**src/rtl/num_echo.sv**
```systemverilog
// num_echo: decimal number echo stage.
//
// Accepts ASCII characters over a ready/valid handshake and accumulates
// decimal digits into a binary value. On CR or LF it re-emits that value as
// canonical decimal text (leading zeros stripped), followed by CR LF. The
// output handshake is meant to feed a character FIFO directly.
//
// Parameters:
//   Width  - bit width of the accumulated value
//   Digits - maximum number of decimal digits emitted (10^Digits > 2^Width-1)
//
// Ports:
//   Clock        in   sole clock, rising edge
//   Reset        in   synchronous, active-high reset
//   DataIn       in   received ASCII character
//   DataInValid  in   DataIn valid
//   DataInReady  out  a character is accepted this cycle (registered)
//   DataOut      out  ASCII character to emit (registered)
//   DataOutValid out  DataOut valid (registered)
//   DataOutReady in   downstream accepts DataOut this cycle
//
// Build option:
//   NUM_ECHO_ERR_EN - when defined, a stray character or an accumulator
//   overflow marks the line as bad, and the line's terminator then emits
//   "E" CR LF. When undefined, stray characters are dropped and the
//   accumulator wraps modulo 2^Width.

module num_echo #(
  parameter int Width  = 16,
  parameter int Digits = 5
) (
  input  logic       Clock,
  input  logic       Reset,
  input  logic [7:0] DataIn,
  input  logic       DataInValid,
  output logic       DataInReady,
  output logic [7:0] DataOut,
  output logic       DataOutValid,
  input  logic       DataOutReady
);

  // Remainder and power of ten use four extra bits so that acc*10+9 fits.
  localparam int WW = Width + 4;
  localparam int PW = (Digits > 1) ? $clog2(Digits) : 1;
  localparam logic [PW-1:0] P_TOP = PW'(Digits - 1);

  typedef enum logic [2:0] {
    ACCUM      = 3'd0,
    CONVERT    = 3'd1,
    EMIT_DIGIT = 3'd2,
    EMIT_CR    = 3'd3,
    EMIT_LF    = 3'd4
`ifdef NUM_ECHO_ERR_EN
    , EMIT_ERR = 3'd5
`endif
  } state_t;

  // 10^e, built from a mux of constants because e only takes values below Digits.
  function automatic logic [WW-1:0] powTen(input logic [PW-1:0] e);
    logic [WW-1:0] r;
    r = WW'(1);
    for (int i = 0; i < Digits; i++) begin
      if (i < int'(e)) begin
        r = r * WW'(10);
      end else begin
        r = r;
      end
    end
    return r;
  endfunction

  state_t          state_r, nextState_s;
  logic [Width-1:0] acc_r, accNext_s;
  logic            seen_r, seenNext_s;
  logic [WW-1:0]   rem_r, remNext_s;
  logic [PW-1:0]   p_r, pNext_s;
  logic [3:0]      digit_r, digitNext_s;
  logic            started_r, startedNext_s;
  logic            dataInReady_r, dataInReadyNext_s;
  logic [7:0]      dataOut_r, dataOutNext_s;
  logic            dataOutValid_r, dataOutValidNext_s;

  logic            inXfer_s;
  logic            outXfer_s;
  logic            isDigit_s;
  logic            isTerm_s;
  logic [WW-1:0]   pow_s;
  logic [Width-1:0] accStep_s;

`ifdef NUM_ECHO_ERR_EN
  logic            err_r, errNext_s;
  logic [WW-1:0]   accWide_s;
  logic            overflow_s;
`endif

  assign DataInReady  = dataInReady_r;
  assign DataOut      = dataOut_r;
  assign DataOutValid = dataOutValid_r;

  assign inXfer_s  = DataInValid && dataInReady_r;
  assign outXfer_s = dataOutValid_r && DataOutReady;
  assign isDigit_s = (DataIn >= 8'h30) && (DataIn <= 8'h39);
  assign isTerm_s  = (DataIn == 8'h0D) || (DataIn == 8'h0A);
  assign pow_s     = powTen(p_r);

`ifdef NUM_ECHO_ERR_EN
  // Widened multiply-accumulate so an overflow past 2^Width-1 can be seen.
  assign accWide_s  = ({4'h0, acc_r} * WW'(10)) + {{(WW-4){1'b0}}, DataIn[3:0]};
  assign overflow_s = |accWide_s[WW-1:Width];
  assign accStep_s  = accWide_s[Width-1:0];
`else
  assign accStep_s  = (acc_r * Width'(10)) + {{(Width-4){1'b0}}, DataIn[3:0]};
`endif

  // State, datapath and registered-output flops.
  always_ff @(posedge Clock) begin
    if (Reset) begin
      state_r        <= ACCUM;
      acc_r          <= {Width{1'b0}};
      seen_r         <= 1'b0;
      rem_r          <= {WW{1'b0}};
      p_r            <= {PW{1'b0}};
      digit_r        <= 4'd0;
      started_r      <= 1'b0;
      dataInReady_r  <= 1'b0;
      dataOut_r      <= 8'h00;
      dataOutValid_r <= 1'b0;
`ifdef NUM_ECHO_ERR_EN
      err_r          <= 1'b0;
`endif
    end else begin
      state_r        <= nextState_s;
      acc_r          <= accNext_s;
      seen_r         <= seenNext_s;
      rem_r          <= remNext_s;
      p_r            <= pNext_s;
      digit_r        <= digitNext_s;
      started_r      <= startedNext_s;
      dataInReady_r  <= dataInReadyNext_s;
      dataOut_r      <= dataOutNext_s;
      dataOutValid_r <= dataOutValidNext_s;
`ifdef NUM_ECHO_ERR_EN
      err_r          <= errNext_s;
`endif
    end
  end

  // Next-state and datapath update.
  always_comb begin
    nextState_s   = state_r;
    accNext_s     = acc_r;
    seenNext_s    = seen_r;
    remNext_s     = rem_r;
    pNext_s       = p_r;
    digitNext_s   = digit_r;
    startedNext_s = started_r;
`ifdef NUM_ECHO_ERR_EN
    errNext_s     = err_r;
`endif
    case (state_r)
      ACCUM: begin
        if (inXfer_s) begin
          if (isDigit_s) begin
            accNext_s  = accStep_s;
            seenNext_s = 1'b1;
`ifdef NUM_ECHO_ERR_EN
            if (overflow_s) begin
              errNext_s = 1'b1;
            end else begin
              errNext_s = err_r;
            end
`endif
          end else if (isTerm_s) begin
`ifdef NUM_ECHO_ERR_EN
            if (err_r) begin
              nextState_s = EMIT_ERR;
            end else
`endif
            if (seen_r) begin
              nextState_s   = CONVERT;
              remNext_s     = {4'h0, acc_r};
              pNext_s       = P_TOP;
              digitNext_s   = 4'd0;
              startedNext_s = 1'b0;
            end else begin
              // Lone terminator (e.g. the LF of a CRLF pair): no blank line.
              nextState_s = ACCUM;
            end
          end else begin
`ifdef NUM_ECHO_ERR_EN
            errNext_s = 1'b1;
`else
            nextState_s = ACCUM;
`endif
          end
        end else begin
          nextState_s = ACCUM;
        end
      end
      CONVERT: begin
        // One subtraction of 10^p per cycle; the digit is final once rem < 10^p.
        if (rem_r >= pow_s) begin
          remNext_s   = rem_r - pow_s;
          digitNext_s = digit_r + 4'd1;
        end else if ((digit_r != 4'd0) || started_r || (p_r == {PW{1'b0}})) begin
          nextState_s = EMIT_DIGIT;
        end else begin
          // Leading zero: skip this position.
          pNext_s     = p_r - PW'(1);
          digitNext_s = 4'd0;
        end
      end
      EMIT_DIGIT: begin
        if (outXfer_s) begin
          startedNext_s = 1'b1;
          if (p_r == {PW{1'b0}}) begin
            nextState_s = EMIT_CR;
          end else begin
            pNext_s     = p_r - PW'(1);
            digitNext_s = 4'd0;
            nextState_s = CONVERT;
          end
        end else begin
          nextState_s = EMIT_DIGIT;
        end
      end
      EMIT_CR: begin
        if (outXfer_s) begin
          nextState_s = EMIT_LF;
        end else begin
          nextState_s = EMIT_CR;
        end
      end
      EMIT_LF: begin
        if (outXfer_s) begin
          nextState_s = ACCUM;
          accNext_s   = {Width{1'b0}};
          seenNext_s  = 1'b0;
`ifdef NUM_ECHO_ERR_EN
          errNext_s   = 1'b0;
`endif
        end else begin
          nextState_s = EMIT_LF;
        end
      end
`ifdef NUM_ECHO_ERR_EN
      EMIT_ERR: begin
        if (outXfer_s) begin
          nextState_s = EMIT_CR;
        end else begin
          nextState_s = EMIT_ERR;
        end
      end
`endif
      default: begin
        nextState_s = ACCUM;
      end
    endcase
  end

  // Output values for the next cycle, derived from the state being entered.
  always_comb begin
    dataInReadyNext_s  = (nextState_s == ACCUM);
    dataOutValidNext_s = 1'b0;
    dataOutNext_s      = 8'h00;
    case (nextState_s)
      EMIT_DIGIT: begin
        dataOutValidNext_s = 1'b1;
        dataOutNext_s      = 8'h30 + {4'h0, digitNext_s};
      end
      EMIT_CR: begin
        dataOutValidNext_s = 1'b1;
        dataOutNext_s      = 8'h0D;
      end
      EMIT_LF: begin
        dataOutValidNext_s = 1'b1;
        dataOutNext_s      = 8'h0A;
      end
`ifdef NUM_ECHO_ERR_EN
      EMIT_ERR: begin
        dataOutValidNext_s = 1'b1;
        dataOutNext_s      = 8'h45;
      end
`endif
      default: begin
        dataOutValidNext_s = 1'b0;
        dataOutNext_s      = 8'h00;
      end
    endcase
  end

endmodule

```
**config.mk**
```make
export PLATFORM = asap7
export DESIGN_NAME = num_echo
export DESIGN_NICKNAME = d
export VERILOG_FILES = /design/src/rtl/num_echo.sv
export SDC_FILE = /design/constraint.sdc
export NUM_CORES = 1
export LEC_CHECK = 0
export ABC_AREA = 1
export BUFFER_PORTS_ARGS = -buffer_cell BUFx2_ASAP7_75t_R
export CAP_MARGIN = 20
export CELL_PAD_IN_SITES_DETAIL_PLACEMENT = 0
export CELL_PAD_IN_SITES_GLOBAL_PLACEMENT = 1
export CORE_MARGIN = 1
export CORE_UTILIZATION = 30
export CORNER = TC
export CTS_CLUSTER_DIAMETER = 50
export CTS_CLUSTER_SIZE = 16
export DETAILED_ROUTE_END_ITERATION = 8
export PLACE_DENSITY = 0.66
export SLEW_MARGIN = 0
export SYNTH_ARGS = -nofsm -noshare
export SYNTH_HDL_FRONTEND = slang
export SYNTH_SLANG_ARGS = --single-unit
```
**constraint.sdc**
```tcl
# times in ps, capacitances in fF
create_clock -name Clock -period 1120 [get_ports Clock]
set_input_delay 112 -clock Clock [delete_from_list [all_inputs] [get_ports Clock]]
set_output_delay 112 -clock Clock [all_outputs]
set_load 0.5 [all_outputs]
```
; Yosys cells after proc, flatten, opt, wreduce, memory -nomap -nowiden
; Cells that the tools add are included.
[totals]
regBits = 58
output_inout_bits = 10
word_cells = 123
[op_classes]
n_addsub = 5
n_mul = 5
n_lt_le_gt_ge = 8
eq_ne = 20
n_mux = 56
n_reduce_logical = 19
[op_table]
columns = operator, count
row1 = $mux W20, 9
row2 = $mul A20 B3 Y19 const B, 4
row3 = $mux W16, 3
row4 = $mux W3, 16
row5 = $pmux W20 S2, 1
row6 = $mux W4, 9
row7 = $pmux W16 S2, 1
row8 = $ne A2 B2 Y1 const B, 11
row9 = $pmux W7 S3, 1
row10 = $ge A20 B20 Y1, 1
row11 = $sub A20 B20 Y20, 1
row12 = $add A16 B4 Y16, 1
row13 = $eq A8 B4 Y1 const B, 2
row14 = $mul A16 B3 Y15 const B, 1
row15 = $pmux W3 S5, 1
row16 = $eq A3 B2 Y1 const B, 4
row17 = $pmux W4 S3, 1
row18 = $reduce_and A6 Y1, 2
row19 = $mux W1, 10
row20 = $logic_not A3 Y1, 3
row21 = $pmux W3 S3, 1
row22 = $reduce_and A9 Y1, 1
row23 = $ge A8 B6 Y1 const B, 1
row24 = $le A8 B6 Y1 const B, 1
row25 = other kinds (17), 27

; Longest topological paths before layout
; Gate-level depths: netlist (run 1).
[depth]
depth_word = 16
depth_mapped = 20
ltp_nobuf = 19

; Least setup slack after synthesis (run 1)
; No wires, ideal clock.
[synth_path]
kind = reg2reg
startpoint = register p_r[0]
endpoint = register rem_r[11]
setup_time_ps = 21.5
t_arrival_ps = 473.8
slack_ps = 624.7
stages_incl_launch_ff = 20
n_path_buf = 0
period_less_slack_ps = 495.3
path_cell_list = DFFHQNx1 -> NAND2x2 -> NOR2x1 -> NAND2x1 -> FAx1 -> INVx1 -> FAx1 -> INVx1 -> FAx1 -> INVx1 -> FAx1 -> INVx1 -> AND3x1 -> OR3x1 -> AO21x1 -> NAND2x1 -> OA21x2 -> XOR2x2 -> OAI21x1 -> AOI21x1
[synth_via]
elab_chain_len = 13
[synth_lines]
columns = item, line
row1 = from (decl), 76  ; logic [PW-1:0] p_r, pNext_s;
row2 = from (signal assigned), 122  ; p_r <= {PW{1'b0}};
row3 = from (signal assigned), 136  ; p_r <= pNext_s;
row4 = $lt A1 B3 Y1, 63  ; if (i < int'(e)) begin
row5 = $mux W4, 63
row6 = $mul A20 B3 Y19, 64  ; r = r * WW'(10);
row7 = $mux W20, 63
row8 = $mul A20 B3 Y19, 64
row9 = $mux W20, 63
row10 = $mul A20 B3 Y19, 64
row11 = $mux W20, 63
row12 = $mul A20 B3 Y19, 64
row13 = $mux W20 *, 63
row14 = $sub A20 B20 Y20 or $ge A20 B20 Y1 (tied branches), "203, 202"
row15 = $mux W20 or $ne A2 B2 Y1 (tied branches), -
row16 = $pmux W20 S2 or $reduce_and A6 Y1 (tied branches), -
row17 = to (signal assigned), 121  ; rem_r <= {WW{1'b0}};
row18 = to (signal assigned), 135  ; rem_r <= remNext_s;
row19 = to (decl), 75  ; logic [WW-1:0] rem_r, remNext_s;
; Mark *: on every way between the ends. The rest lies on a longest branch, timed or not. The select of a mux whose other input is x is not followed.
; A chain may end at the register's enable or synchronous reset.

; Final worst setup path (run 1)
[layout_path]
startpoint = register p_r[2]
endpoint = register rem_r[11]
; The elaborated chain is that of the path after synthesis.

==> reports/metrics.yaml, run 1 <==
yosys-top-cells-area: "DFFHQNx1, XOR2x2, NOR2x1"
drtIter0Drc: 118
internal_power_uw: 217.2
min_period_ps: 555.4
crit_path_start_kind: "flip-flop"
timing.max_cap.violations: 0
place_hpwl_um: 1059
port_buffers: 19
p_per_area_nw_per_um2: 5160
area_growth_pct: 4.370
synth_top_area_cell: "DFFHQNx1"
synth_comb_area_leader: "simple AND/OR/NAND/NOR gates"
grt_pass1_vias: 4704
synth-main-ff-cell: "DFFHQNx1"
skew_ps: 5.620
clock_latency_ps: 63
p_leak_nw: 75.11
finalSetupTns_ps: 0
yosysMostFrequentCell: "INVx1"
relSlewSlack: 0.3685
die_area_um2: 316.2
postCtsSetupBuffers: 0
holdCritPathClass: "reg -> reg"
seqPwrFrac: 0.221
synthXorXnorAreaFrac: 0.1032
hold_violations: 0
grt_use_total: 0.05312
ir_drop_mv: 1.467
slew_violations: 0
ios: 22
switching_share: 0.4602
crit_path_end_kind: "flip-flop"
min_period_over_period: 0.4959
synth_top_area_frac: 0.2146
overflow: 0
yosys.area_share.simple: 0.3014
fin_cells: 782
grt_max_degree: 27
num_antenna_cells: 0
place_congestion: 0.5400
cts_buffers: 5
ctsHtreeMaxLevel: 2
ctsResizeCount: 0
synth_cell_type_count: 39
ys_async_sr_fraction: 0
synth_common_cells: "INVx1, NOR2x1, NAND2x1"
power_switching_uw: 185.2
wirelength_um: 1336
core_area_um2: 246.1
fillers: 1206
power_frac_clock: 0.085
via_count: 4783
syn_area_um2: 74.74
rsz0062_at_grt: "false"
setup_viol: 0
worstSetupPathType: "reg -> reg"
fp.dieH_um: 17.78
fmax_mhz: 1801
drc: 0
syn_area_per_cell_um2: 0.1124
worstPathRequired_ps: 1167
path_max_fanout: 9
clockRootBuffer: "BUFx4"
cts_hold_buf: 0
netlist_instances: 665
ys_ff_latch: 55
initial_utilization: 0.3037
wl_per_cell_um: 1.708
dr.pass1.iters: 3
drive_gt1_frac: 0.2733
grt_pass1_wl_um: 2233
dp.cells: 774
synth_compound_area_frac: 0.2493
ys_warn_count: 1
clock-sinks: 55
yosysSeqAreaShare: 0.2146
cts_tree: "built"
fin_nets: 685
fp-row-count: 58
outcome: "completed"
via_per_inst: 6.116
die_w_um: 17.78
clk_path_buf_depth: 2
clk_pin_slew_ps: 34
p_comb_frac: 0.694
ant_nets: 0
synth_fa_ha_area_frac: 0.02185
max_slew.worst_pin.slew_ps: 202.1
worst_ep_arrival_time_ps: 603
-- registers in the layout (all words and copies together) (netlist names), 3 cells and up --
register and count:
state_r 3, digit_r 4, p_r 3, DataOut 5, acc_r 16, rem_r 20
-- worst max-delay path, stage by stage (launching register included) --
cell	delay (ps)
DFFHQNx1	97
INVx4	30
OR3x1	42
FAx1	25
INVx1	18
FAx1	24
INVx1	18
FAx1	33
INVx1	29
FAx1	37
INVx1	14
AND3x1	18
OR3x1	31
AO21x1	30
NAND2x1	18
OA21x2	25
XOR2x2	22
OAI21x1	10
AOI21x1	15
-- power groups by stage --
stage	Clock, mW	Combinational (mW)	Sequential (mW)
after floorplan	0	0.262	0.0884
after detailed placement	0	0.280	0.0916
final	0.0344	0.279	0.0888
after global placement	0	0.282	0.0919
after CTS	0.0352	0.282	0.0888
after global routing	0.0368	0.296	0.0896
-- per-stage QoR --
step | worst slack, ps | hold WS, ps | power, mW | utilization | area [um^2]
3_3_place_gp | 578.1 | 49.98 | 0.3736 | 0.3124 | 76.87
5_1_grt | 535.6 | 52.93 | 0.4227 | 0.3170 | 78.00
3_5_place_dp | 570.9 | 50.83 | 0.3718 | 0.3124 | 76.87
6_report | 564.6 | 49.62 | 0.4025 | 0.3170 | 78.00
2_1_floorplan | 624.7 | 48.32 | 0.3509 | - | 74.78
4_1_cts | 563.5 | 50.36 | 0.4058 | 0.3170 | 78.00
-- cells in the final DEF (no fill, tap or decap), drive strengths merged, types with 3 or more instances in the layout --
cell type,synthesis,layout
AOI21,42,42
INV,118,119
NAND3,7,7
XNOR2,6,6
AND3,14,14
NAND2,63,63
NOR2,82,82
XOR2,42,42
OR3,20,20
FA,8,8
BUF,28,26
OA21,38,38
NOR3,4,4
OR2,5,5
DFFHQN,55,55
AOI22,3,3
AND2,34,34
OAI21,33,33
AO21,51,51
-- area by class of cell --
cell class,instances,area (um^2),share of cell area
multi-input combinational,463,50.51,0.6475
clock buffer,6,0.7144,0.009159
tap,116,3.383,0.04336
sequential,55,16.04,0.2056
clock inverter,2,0.4228,0.005421
inverter,118,5.380,0.06897
tie,2,0.08748,0.001121
timing repair buffer,20,1.473,0.01888
-- routing by layer --
layer	vias up	global-route usage	wire length (um)	part of all wire
M6	0	0	0	0
M1	2066	-	-	-
M5	0	0.01103	25	0.019
M7	-	0	0	0
M4	22	0.009566	56	0.042
M3	131	0.1028	628	0.47
M2	2564	0.1351	625	0.47
-- worst paths after layout --
kind | end | slack, ps | start | depth (start not counted)
setup / recovery | rem_r[11] | 565 | p_r[2] | 18
hold / removal | started_r | 50 | started_r | 1
setup reg to reg | rem_r[11] | 565 | p_r[2] | 18
hold reg to reg | started_r | 50 | started_r | 1
-- logic make-up (layout without fill, tap and decap cells) --
kind of cell             after synthesis  in the layout
XOR/XNOR                              48             48
flip-flops                            55             55
AO/OA/AOI/OAI                        174            174
AND/OR/NAND/NOR                      233            233
other                                  1              2
adder cells (fa/ha/maj)                8              8
buffers and inverters                146            146
Note: power is estimated with default switching activity, not from simulation.
==> run 2, diff against run 1 <==
- clock period: 1120 -> 550 ps (I/O delays scaled with it)
==> run 2 against run 1 <==
Net effect:
- sequential cell count unchanged
- critical endpoint unchanged
- hold slack worse by 21 ps
- register-to-register slack worse by 530 ps
- highest routed layer unchanged
- combinational power up 110%
- total power up 110%
- critical path depth unchanged
==> reports/metrics.yaml, run 2 (same netlist as run 1, synthesis figures left out) <==
core_area_um2: 246.1  # unchanged
clk_path_buf_depth: 2  # unchanged
clock-sinks: 55  # unchanged
critPathLaunch: "p_r[1]"
grt_pass1_wl_um: 2241  # +0.36%
setup_ws_ps: 30.73  # -533.9 ps
p_leak_nw: 77.23  # +2.8%
grt_use_total: 0.05340  # +0.0002791
reg2reg_to: "rem_r[11]"
path_max_fanout: 6  # -3
timing.max_cap.violations: 0  # unchanged
die_w_um: 17.78  # unchanged
min_period_over_period: 0.9441  # +0.4483
hold-path-endpoint: "acc_r[0]"
outcome: "completed"
die_area_um2: 316.2  # unchanged
power_frac_clock: 0.096  # +0.011
initial_utilization: 0.3037  # unchanged
ir_drop_mv: 3.005  # +100%
power_switching_uw: 378.7  # +100%
place_hpwl_um: 1072  # +1.3%
clock_latency_ps: 64  # about the same
r2r_start: "p_r[1]"
crit_path_start_kind: "flip-flop"
clockRootBuffer: "BUFx4"
total_power_uw: 835.4  # +110%
hold_violations: 0  # unchanged
p_per_area_nw_per_um2: 10560  # +100%
postCtsSetupBuffers: 0  # unchanged
cts_buffers: 5  # unchanged
skew_ps: 6.259  # +0.6393 ps
ff2ff_setup_slack_ps: 31  # -534 ps
fin_nets: 695  # +1.5%
drive_gt1_frac: 0.2855  # +0.01223
worstPathCellList: "INVx1, OR3x1, FAx1, INVx1, FAx1, INVx1, FAx1, INVx1, FAx1, INVx1, AND3x1, OR3x1, AO21x1, NAND2x1, OA21x2, XOR2x2, OAI21x1, AOI21x1"
design_area_um2: 79.10  # +1.4%
grt_pass1_vias: 4567  # -2.9%
dr.pass1.iters: 4  # +1
wl_per_cell_um: 1.720  # +0.66%
critical_path.max_stage_delay_ps: 77  # -20 ps
finalSetupTns_ps: 0  # unchanged
drc: 0  # unchanged
seq_area_um2: 16.05  # about the same
worstSetupPathType: "reg -> reg"
cp_num_buf_inv: 5  # unchanged
relSlewSlack: 0.6243  # +0.2557
ios: 22  # unchanged
port_buffers: 19  # unchanged
rsz0062_at_grt: "false"
worst_ep_arrival_time_ps: 567  # -36 ps
min_period_ps: 519.3  # -36.10 ps
area_growth_pct: 5.833
r2r_cells: 18  # unchanged
worstPathRequired_ps: 597  # -570 ps
cp_slowest_cell: "DFFHQNx2"
p_comb_frac: 0.690  # -0.004
drtIter0Drc: 107  # -9.3%
crit_family: "adder cells"
worstSetupPathDepth: 18  # unchanged
cts_hold_buf: 0  # unchanged
grt_max_degree: 26  # -3.7%
holdCritPathClass: "in -> reg"
ctsHtreeMaxLevel: 2  # unchanged
largest_reg_flops: 20  # unchanged
post_dp_cell_area_um2: 77.74  # +1.1%
fin_util: 0.3214  # +0.004443
max_slew.worst_pin.slew_ps: 120.2  # -81.84 ps
worstHoldStart: "DataIn[0]"
fp-row-count: 58  # unchanged
num_antenna_cells: 0  # unchanged
switching_share: 0.4533  # -0.006948
ant_nets: 0  # unchanged
top_register: "rem_r"
fp.dieH_um: 17.78  # unchanged
setup_viol: 0  # unchanged
cts_tree: "built"
cp_common_cell: "INVx1"
ctsResizeCount: 0  # unchanged
via_per_inst: 6.129  # +0.20%
hold_depth: 3  # +2
seqPwrFrac: 0.214  # -0.007
wirelength_um: 1362  # +1.9%
layout_commonest_cell: "INVx1"
layout_common_cells: "INVx1, NOR2x1, NAND2x1"
via_count: 4854  # +1.5%
slew_violations: 0  # unchanged
overflow: 0  # unchanged
fillers: 1212  # +0.50%
fmax_mhz: 1926  # +7.0%
multi_input_area_um2: 50.51  # unchanged
place_congestion: 0.5478  # +1.4%
crit_path_end_kind: "flip-flop"
post-place-ws_ps: 25.25  # -545.7 ps
clk_pin_slew_ps: 33  # about the same
internal_power_uw: 456.6  # +110%
-- run 2: cell count changes in the layout (fill, tap and decap cells not counted) --
cell      delta
DFFHQNx1     -1
INVx3        +1
BUFx24       +1
INVx5        -1
DFFHQNx2     +1
BUFx3       +10
BUFx10       -1
-- run 2: routing by layer --
metal / vias to the layer above / routed length (um) / track usage
M6: 0 / 0 / 0
M3: 115 / 644 / 0.1046
M5: 0 / 28 / 0.01205
M2: 2629 / 642 / 0.1341
M7: - / 0 / 0
M4: 23 / 47 / 0.008830
M1: 2087 / - / -
-- run 2: worst max-delay path by stage --
stage                     end
floorplan           rem_r[11]
global placement    rem_r[11]
detailed placement  rem_r[11]
CTS                 rem_r[11]
global route        rem_r[11]
finish              rem_r[11]
-- run 2: metrics by stage --
step                std cells  hold slack (ps)
floorplan                 666            48.32
global placement          784            50.81
detailed placement        784            50.95
CTS                       792            27.89
global route              792            25.47
finish                    792            28.39
-- run 2: power by group through the flow --
| stage | logic (mW) | clock network, mW | registers (mW) |
|---|---|---|---|
| global route | 0.608 | 0.0854 | 0.180 |
| CTS | 0.579 | 0.0820 | 0.179 |
| floorplan | 0.534 | 0 | 0.180 |
| finish | 0.577 | 0.0804 | 0.178 |
| global placement | 0.579 | 0 | 0.185 |
| detailed placement | 0.576 | 0 | 0.184 |
-- run 2: layout make-up --
cell class              count  share of cell area
multi-input cells         463              0.6385
inverters                 118             0.06802
tie cells                   2            0.001106
flip-flops and latches     55              0.2029
well taps                 116             0.04276
repair buffers             30             0.02968
clock inverters             2            0.004977
clock buffers               6             0.01198
-- run 2: worst reg2reg max path, stage by stage (launching register included) --
cell and delay [ps]:
DFFHQNx2 77, INVx1 22, OR3x1 37, FAx1 26
INVx1 17, FAx1 22, INVx1 17, FAx1 33
INVx1 31, FAx1 38, INVx1 14, AND3x1 18
OR3x1 31, AO21x1 30, NAND2x1 18, OA21x2 26
XOR2x2 23, OAI21x1 11, AOI21x1 13
==> run 3, diff against run 2 <==
- BUFFER_PORTS_ARGS: -buffer_cell BUFx2_ASAP7_75t_R -> -buffer_cell BUFx4_ASAP7_75t_R
==> run 3 against run 2 <==
Net effect:
- setup slack worse by 5.2 ps
- design area up 0.37%
- sequential cell count unchanged
- clock skew down 0.45 ps
- largest cell class unchanged
- clock-buffer cell count unchanged
- core utilization up 0.12 points
- hold slack better by 4.8 ps
- combinational power up 0.7%
- non-clock buffer count down 2
- total power up 0.78%
- first-iteration DRC count down 20%
==> reports/metrics.yaml, run 3 (same netlist as run 1, synthesis figures left out) <==
worstSetupPathType: "reg -> reg"
p_leak_nw: 78.59  # +1.8%
seqPwrFrac: 0.212  # -0.002
dr.pass1.iters: 3  # -1
largest_reg_flops: 20  # unchanged
fp.dieH_um: 17.78  # unchanged
drtIter0Drc: 86  # -20%
hold_violations: 0  # unchanged
switching_share: 0.4512  # -0.002054
grt_max_degree: 27  # +3.8%
wl_m4_um: 41  # -13%
power_switching_uw: 379.9  # +0.33%
relSlewSlack: 0.4117  # -0.2126
die_w_um: 17.78  # unchanged
initial_utilization: 0.3037  # unchanged
clockRootBuffer: "BUFx4"
dp.cells: 780  # -0.51%
slew_violations: 0  # unchanged
wl_m2_um: 635  # -1.1%
post_dp_cell_area_um2: 78.00  # +0.34%
rsz0062_at_grt: "false"
internal_power_uw: 461.9  # +1.2%
clock-sinks: 55  # unchanged
fillers: 1243  # +2.6%
ff2ff_setup_slack_ps: 26  # -5 ps
total_power_uw: 841.9  # +0.78%
via_count: 4878  # +0.49%
grt_pass1_wl_um: 2266  # +1.1%
die_area_um2: 316.2  # unchanged
port_buffers: 19  # unchanged
min_period_ps: 524.5  # +5.214 ps
grt_pass1_vias: 4711  # +3.2%
skew_ps: 5.805  # -0.4543 ps
seq_area_um2: 16.05  # unchanged
top_register: "rem_r"
layout_commonest_cell: "INVx1"
r2r_cells: 19  # +1
outcome: "completed"
clk_pin_slew_ps: 36  # +3 ps
grt_use_total: 0.05378  # +0.0003746
ir_drop_mv: 3.052  # +1.6%
layout_common_cells: "INVx1, NOR2x1, NAND2x1"
setup_ws_ps: 25.52  # -5.214 ps
timing.max_cap.violations: 0  # unchanged
design_area_um2: 79.39  # +0.37%
cts_tree: "built"
power_frac_clock: 0.098  # +0.002
p_comb_frac: 0.690  # about the same
area_growth_pct: 6.223
clock_latency_ps: 64  # about the same
wirelength_um: 1338  # -1.8%
holdCritPathClass: "in -> reg"
ctsHtreeMaxLevel: 2  # unchanged
place_hpwl_um: 1058  # -1.3%
num_antenna_cells: 0  # unchanged
p_per_area_nw_per_um2: 10610  # +0.41%
wl_per_cell_um: 1.694  # -1.5%
crit_path_end_kind: "flip-flop"
ant_nets: 0  # unchanged
clk_path_buf_depth: 2  # unchanged
post-place-ws_ps: 8.535  # -16.72 ps
core_area_um2: 246.1  # unchanged
place_congestion: 0.5447  # -0.57%
ios: 22  # unchanged
fin_cells: 790  # -0.25%
worstPathRequired_ps: 597  # about the same
drive_gt1_frac: 0.2834  # -0.002120
hold_depth: 3  # unchanged
setup_viol: 0  # unchanged
fmax_mhz: 1907  # -0.99%
cts_buffers: 5  # unchanged
worst_ep_arrival_time_ps: 572  # +5 ps
cts_hold_buf: 0  # unchanged
hold_ws_ps: 33.20  # +4.809 ps
fin_nets: 693  # -0.29%
multi_input_area_um2: 50.51  # unchanged
via_per_inst: 6.175  # +0.75%
fin_util: 0.3226  # +0.001185
wl_m3_um: 634  # -1.6%
finalSetupTns_ps: 0  # unchanged
path_max_fanout: 5  # -1
max_slew.worst_pin.slew_ps: 188.3  # +68.02 ps
crit_path_start_kind: "flip-flop"
min_period_over_period: 0.9536  # +0.009479
fp-row-count: 58  # unchanged
overflow: 0  # unchanged
drc: 0  # unchanged
run 3: changes by cell type in the layout (fill, tap and decap cells not counted), sizes merged:
cell,before,now
BUF,36,34
CKINVDC,1,0
INV,119,120
run 3: cell type report:
class,instances,area share
multi-input combinational,463,0.6362
clock buffer,6,0.01194
clock inverter,2,0.003122
inverter,118,0.06777
tap,116,0.04261
sequential,55,0.2022
timing repair buffer,28,0.03508
tie,2,0.001102
run 3: final timing paths:
kind	from	to
hold reg to reg	started_r	started_r
hold / removal	DataIn[0]	acc_r[0]
setup reg to reg	p_r[0]	rem_r[11]
setup / recovery	p_r[0]	rem_r[11]
run 3: timing repair:
| action | in CTS | in global routing |
|---|---|---|
| setup buffers | 0 | 2 |
| gates resized for setup | 0 | 1 |
| endpoints found under the setup margin | 0 | 1 |
run 3: power by group through the flow:
stage          clock [mW]  sequential, mW  combinational, mW
2_1_floorplan           0           0.180              0.534
5_1_grt            0.0874           0.180              0.614
6_report           0.0826           0.179              0.581
3_5_place_dp            0           0.185              0.579
4_1_cts            0.0840           0.179              0.582
3_3_place_gp            0           0.185              0.582
run 3: per-layer routing:
metal / vias to the layer above / part of all wire / GRT usage
M5: 0 / 0.020 / 0.01217
M4: 22 / 0.031 / 0.008953
M6: 0 / 0 / 0
M3: 100 / 0.47 / 0.1038
M2: 2674 / 0.47 / 0.1369
M7: - / 0 / 0
M1: 2082 / - / -
run 3: critical path, stage by stage (launching register included):
cell      delay (ps)
DFFHQNx1          85
NAND2x2           16
NOR2x1            18
NAND2x1           17
FAx1              23
INVx1             17
FAx1              23
INVx1             17
FAx1              33
INVx1             32
FAx1              39
INVx1             14
AND3x1            18
OR3x1             31
AO21x1            30
NAND2x1           18
OA21x2            26
XOR2x2            23
OAI21x1           11
AOI21x1           15
